File: src/rtl/pipeline_stage3_ex.sv
`default_nettype none
// ============================================================================
//  Module   : pipeline_stage3_ex
//  Purpose  : MIPS execute stage. Selects ALU operands, computes result, zero
//             flag, branch target and destination register, and loads them
//             with the MEM/WB control bits into the EX/MEM register. MUL runs
//             on an iterative shift-add unit that stalls upstream meanwhile.
//  Revision : 1.0  initial release
// ============================================================================
module pipeline_stage3_ex #(
  parameter int N = 32,
  localparam int RW = $clog2(N)
) (
  input  logic          clk,
  input  logic          reset,
  input  logic          valid_in,
  input  logic          flush,
  input  logic [N-1:0]  pc_plus1,
  input  logic [N-1:0]  read_data1,
  input  logic [N-1:0]  read_data2,
  input  logic [N-1:0]  imm,
  input  logic [RW-1:0] rt,
  input  logic [RW-1:0] rd,
  input  logic          reg_dst,
  input  logic          alu_src,
  input  logic [3:0]    alu_ctrl,
  input  logic          branch,
  input  logic          mem_read,
  input  logic          mem_write,
  input  logic          mem_to_reg,
  input  logic          reg_write,
  output logic          stall,
  output logic [N-1:0]  branch_addr_ex,
  output logic          zero_ex,
  output logic [N-1:0]  alu_out_ex,
  output logic [N-1:0]  write_data_ex,
  output logic [RW-1:0] write_reg_ex,
  output logic          branch_ex,
  output logic          mem_read_ex,
  output logic          mem_write_ex,
  output logic          mem_to_reg_ex,
  output logic          reg_write_ex
);

  localparam logic [3:0] ALU_AND = 4'b0000;
  localparam logic [3:0] ALU_OR  = 4'b0001;
  localparam logic [3:0] ALU_ADD = 4'b0010;
  localparam logic [3:0] ALU_SUB = 4'b0110;
  localparam logic [3:0] ALU_SLT = 4'b0111;
  localparam logic [3:0] ALU_NOR = 4'b1100;
  localparam logic [3:0] ALU_MUL = 4'b1000;

  localparam logic [RW-1:0] LAST_ITER = RW'(N - 1);

  typedef enum logic [1:0] {
    IDLE = 2'd0,
    MUL  = 2'd1,
    DONE = 2'd2
  } state_t;

  state_t        state;
  state_t        state_next;

  logic [N-1:0]  operand_b;
  logic [RW-1:0] dest_reg;
  logic [N-1:0]  alu_result;
  logic [N-1:0]  result_value;
  logic          is_mul;
  logic          accept_mul;
  logic          load_result;

  // multiplier working registers
  logic [N-1:0]  mcand;
  logic [N-1:0]  mplier;
  logic [N-1:0]  acc;
  logic [RW-1:0] count;

  assign operand_b = alu_src ? imm : read_data2;
  assign dest_reg  = reg_dst ? rd : rt;
  assign is_mul    = (alu_ctrl == ALU_MUL);

  // A MUL is only taken from IDLE; a flush in the same cycle kills it instead.
  assign accept_mul = (state == IDLE) && valid_in && is_mul && !flush;

  // Stall is deliberately masked by reset so upstream never freezes on it.
  assign stall = !reset && (accept_mul || (state == MUL));

  // Single-cycle ALU; MUL is never routed through here (handled by acc).
  always_comb begin
    alu_result = '0;
    case (alu_ctrl)
      ALU_AND: alu_result = read_data1 & operand_b;
      ALU_OR:  alu_result = read_data1 | operand_b;
      ALU_ADD: alu_result = read_data1 + operand_b;
      ALU_SUB: alu_result = read_data1 - operand_b;
      ALU_SLT: alu_result = {{(N-1){1'b0}},
                             ($signed(read_data1) < $signed(operand_b))};
      ALU_NOR: alu_result = ~(read_data1 | operand_b);
      default: alu_result = '0;
    endcase
  end

  // Next-state logic and the EX/MEM load decision; flush overrides all.
  always_comb begin
    state_next   = state;
    load_result  = 1'b0;
    result_value = alu_result;
    if (flush) begin
      state_next = IDLE;
    end else begin
      case (state)
        IDLE: begin
          if (valid_in && is_mul) begin
            state_next = MUL;
          end else if (valid_in) begin
            load_result = 1'b1;
          end
        end
        MUL: begin
          if (count == LAST_ITER) begin
            state_next = DONE;
          end
        end
        DONE: begin
          load_result  = 1'b1;
          result_value = acc;
          state_next   = IDLE;
        end
        default: state_next = IDLE;
      endcase
    end
  end

  // FSM state register.
  always_ff @(posedge clk or posedge reset) begin
    if (reset) begin
      state <= IDLE;
    end else begin
      state <= state_next;
    end
  end

  // Shift-add multiplier: one multiplier bit per cycle, always N iterations.
  always_ff @(posedge clk or posedge reset) begin
    if (reset) begin
      mcand  <= '0;
      mplier <= '0;
      acc    <= '0;
      count  <= '0;
    end else if (accept_mul) begin
      mcand  <= read_data1;
      mplier <= operand_b;
      acc    <= '0;
      count  <= '0;
    end else if (state == MUL) begin
      if (mplier[0]) begin
        acc <= acc + mcand;
      end
      mcand  <= mcand << 1;
      mplier <= mplier >> 1;
      count  <= count + 1'b1;
    end
  end

  // EX/MEM pipeline register; bubbles clear controls and leave data as-is.
  always_ff @(posedge clk or posedge reset) begin
    if (reset) begin
      branch_addr_ex <= '0;
      zero_ex        <= 1'b0;
      alu_out_ex     <= '0;
      write_data_ex  <= '0;
      write_reg_ex   <= '0;
      branch_ex      <= 1'b0;
      mem_read_ex    <= 1'b0;
      mem_write_ex   <= 1'b0;
      mem_to_reg_ex  <= 1'b0;
      reg_write_ex   <= 1'b0;
    end else if (load_result) begin
      branch_addr_ex <= pc_plus1 + imm;
      zero_ex        <= (result_value == '0);
      alu_out_ex     <= result_value;
      write_data_ex  <= read_data2;
      write_reg_ex   <= dest_reg;
      branch_ex      <= branch;
      mem_read_ex    <= mem_read;
      mem_write_ex   <= mem_write;
      mem_to_reg_ex  <= mem_to_reg;
      reg_write_ex   <= reg_write;
    end else begin
      branch_ex      <= 1'b0;
      mem_read_ex    <= 1'b0;
      mem_write_ex   <= 1'b0;
      mem_to_reg_ex  <= 1'b0;
      reg_write_ex   <= 1'b0;
    end
  end

endmodule
`default_nettype wire

File: config.mk
export PLATFORM = ihp-sg13g2
export DESIGN_NAME = pipeline_stage3_ex
export DESIGN_NICKNAME = d
export VERILOG_FILES = /design/src/rtl/pipeline_stage3_ex.sv
export SDC_FILE = /design/constraint.sdc
export NUM_CORES = 1
export LEC_CHECK = 0
export ABC_AREA = 1
export ABC_CLOCK_PERIOD_IN_PS = 4500
export BUFFER_PORTS_ARGS = -buffer_cell sg13g2_buf_2
export CAP_MARGIN = 40
export CORE_UTILIZATION = 50
export DETAILED_ROUTE_END_ITERATION = 6
export GPL_TIMING_DRIVEN = 0
export HOLD_SLACK_MARGIN = 0.03
export PLACE_DENSITY = 0.75
export SETUP_SLACK_MARGIN = 0.1
export SLEW_MARGIN = 20
export SYNTH_ARGS = -nofsm -noshare
export SYNTH_HDL_FRONTEND = slang
export SYNTH_SLANG_ARGS = --single-unit
File: constraint.sdc
create_clock -name clk -period 4.5 [get_ports clk]
set_input_delay 0.675 -clock clk [delete_from_list [all_inputs] [get_ports clk]]
set_output_delay 0.675 -clock clk [all_outputs]
set_load 0.02 [all_outputs]
==> flow_summary_export.csv <==
group,metric,value,unit
grt,grt.metal4_usage,0.608,%
floorplan,die_x,271,um
floorplan,die_height,271,um
critical_path,r2r-start,"mcand[0]",
synth,yosysWarnings,1,
synth,avgSynthCellArea,12.2,sq um
sta,fin_crit_sh,90.8,%
finish,nFillCells,3140,
min_path,min_to,"zero_ex",
min_path,hold-path-cell-count,2,
routing,wl_metal4,4.72,mm
critical_path,critPathKind,"input pin to register",
finish,design_area,32600,sq um
placement,place_congestion,0.547,
clock_tree,clockRootBuffer,"buf_8",
routing,wl_per_cell,28.0,um
synth,seq_area_frac_synth,36.9,%
grt,grt_pass1_vias,16214,
sta,setup_viol,0,
sta,hold_violations,0,
min_path,hp-class,"register to register",
clock_tree,clkLatencyLatePin,0.31,ns
floorplan,ios,261,
min_path,min_from,"zero_ex",
critical_path,reg2reg_depth,40,
outcome,status,"complete, no violations",
power_and_ir_drop,p_total,6.72,mW
synth,synth_top_area_share,36.9,%
routing,drc,0,
finish,layout.cells.non_filler,2687,
routing,vias,16527,
routing,via_per_inst,6.15,
routing,metal2_length,35.7,mm
synth,netlist_area,27900,sq um
finish,final_nets,2840,
finish,areaGrowthSynthToFinish,16.8,%
clock_tree,cts_tree,"built",
sta,holdWs,0.296,ns
critical_path,cp_data_arrival_time,4.27,ns
finish,antennaDiodeCount,0,
sta,slew_violations,0,
clock_tree,clock_path_buffers,3,
critical_path,max_stage_delay,0.14,ns
sta,drv_fanout,0,
floorplan,placementRows,62,
critical_path,critical_path.max_fanout,8,
finish,final_common_cell,"nand2_1",
clock_tree,path_clk_slew,0.03,ns
grt,gr-usage-all-layers,13.1,%
synth,synthDistinctLibCells,36,
placement,dpl_cell_area,31000,sq um
synth,synth-seq-cells,210,
placement,place_hpwl,62.5,mm
flow_run,maxCapViolations,0,
grt,grt-busiest-layer,"Metal2",
synth,syn_nets,2433,
routing,dr_wl_metal3,34.6,mm
finish,drive_gt1_share,19.4,%
sta,tightest_slew,0.465,ns
grt,grt_max_degree,9,
grt,grt_first_pass_wirelength,113,mm
floorplan,start_util,50.5,%
floorplan,core_area,55200,sq um
sta,maxSlewHeadroom,81.4,%
critical_path,crit_required,4.69,ns
routing,drt-initial-drc-count,1084,
power_and_ir_drop,peakVddDrop,12800,uV
critical_path,start_kind,"input pin",
critical_path,cp_num_cells,42,
critical_path,slowest_stage,"buf_2",
critical_path,rr_endpoint,"acc[31]",
clock_tree,clock_sinks,210,
placement,dp.cells,2646,
floorplan,tap_cells,0,
critical_path,cp.buffers_inverters,10,
clock_tree,numCtsBuffers,32,
sta,period_minus_slack,4.08,ns
critical_path,crit_family,"simple AND/OR/NAND/NOR gates",
power_and_ir_drop,powerDensity,206,nW/um^2
critical_path,worst_path_most_repeated_cell,"nand2_1",
sta,fin_worst_skew,0.0130,ns
synth,synthTopCellsByArea,"dfrbpq_1 (37%), nand2_1 (9.5%), o21ai_1 (7.6%), a21oi_1 (6.2%), inv_1 (6.1%)",
sta,rsz0062_at_grt,"no",
routing,first_pass_iters,5,
synth,yosys.area.top_type,"dfrbpq_1",
grt,gr-total-overflow,0,
grt,metal3_usage,22.0,%
sta,fmax,245,MHz
grt,grtUsagemetal2,30.7,%
synth,synthCells,2280,
clock_tree,h-tree-depth,2,
routing,wl,75.2,mm
critical_path,worst_setup_path_end_kind,"register",
grt,grt_antenna_before_repair,0,
floorplan,dieArea,73600,sq um
finish,layout_common_cells,"nand2_1 (367), inv_1 (310), buf_2 (272), o21ai_1 (233), nor2_1 (228)",
power_and_ir_drop,p_leak,1600,nW
placement,port_buffers,250,
routing,antenna_left,0,
critical_path,regToRegSetupSlack,0.71,ns
## sequential cells by signal, indices dropped and copies added, names as in the netlist, 2 cells and up
signal and count:
acc 32, alu_out_ex 32, branch_addr_ex 32, mcand 32, mplier 32, write_data_ex 32
count 5, write_reg_ex 5, state 2
## routing by layer
metal | share of wire (%) | vias up
Metal5 | 0.23 | -
Metal1 | - | 8315
Metal4 | 6.3 | 10
Metal2 | 48 | 7612
Metal3 | 46 | 590
## logic make-up after synthesis
| family | after synthesis | synth area share, % |
|---|---|---|
| multiplexers | 6 | 0.397 |
| AND/OR/NAND/NOR | 1080 | 32.9 |
| AO/OA/AOI/OAI | 508 | 17.5 |
| buffers and inverters | 460 | 11.4 |
| flip-flops | 210 | 36.9 |
| XOR/XNOR | 16 | 0.832 |
## per-stage QoR
stage,worst slack [ns],util (%),setup TNS (ns)
after global placement,0.329,54.6,0
after global routing,0.0892,59.0,0
after detailed placement,-0.322,56.2,-0.833
final,0.415,59.0,0
after CTS,0.173,58.8,0
after floorplan,0.940,-,0
## worst min-delay path, cell delays in order, from the launching register on
cell      delay (ns)
dfrbpq_1        0.17
nand2_1         0.04
nand2_1         0.05
## power breakdown
part	switching, mW	internal, mW	total [mW]
registers	0.195	3.16	3.36
clock network	0.575	1.01	1.59
logic	1.08	0.691	1.77
total	1.85	4.86	6.72
## cells in the mapped netlist (all sizes together)
cell / instances
inv: 324
nor2b: 40
and2: 19
nor2: 264
xnor2: 10
or2: 22
nor4: 3
nand2: 470
nand4: 7
nand2b: 54
and3: 3
a22oi: 43
xor2: 6
mux2: 6
a21oi: 201
a21o: 7
nand3: 153
a221oi: 24
buf: 136
o21ai: 233
nand3b: 33
dfrbpq: 210
nor3: 12
## cell type report
cell class | count | area, sq um | area share [%]
Clock buffer | 34 | 1430 | 4.40
Multi-Input combinational cell | 1610 | 14500 | 44.4
Timing Repair Buffer | 373 | 3220 | 9.90
Inverter | 324 | 1790 | 5.50
Sequential cell | 210 | 10300 | 31.6
Buffer | 136 | 1390 | 4.27
## how the worst max path moves through the flow
stage                       start      end  slack [ns]
finish                    alu_src  zero_ex        0.42
global route              alu_src  zero_ex        0.09
CTS                       alu_src  zero_ex        0.17
detailed placement        alu_src  zero_ex       -0.32
global placement    read_data2[0]  zero_ex        0.33
floorplan                 alu_src  zero_ex        0.94
## timing repair
item	CTS	global route
endpoints found under the setup margin	2	6
pin swaps	3	3
hold buffers	0	0
setup buffers	2	5
resized for setup	1	9
(Power assumes the default switching activity.)
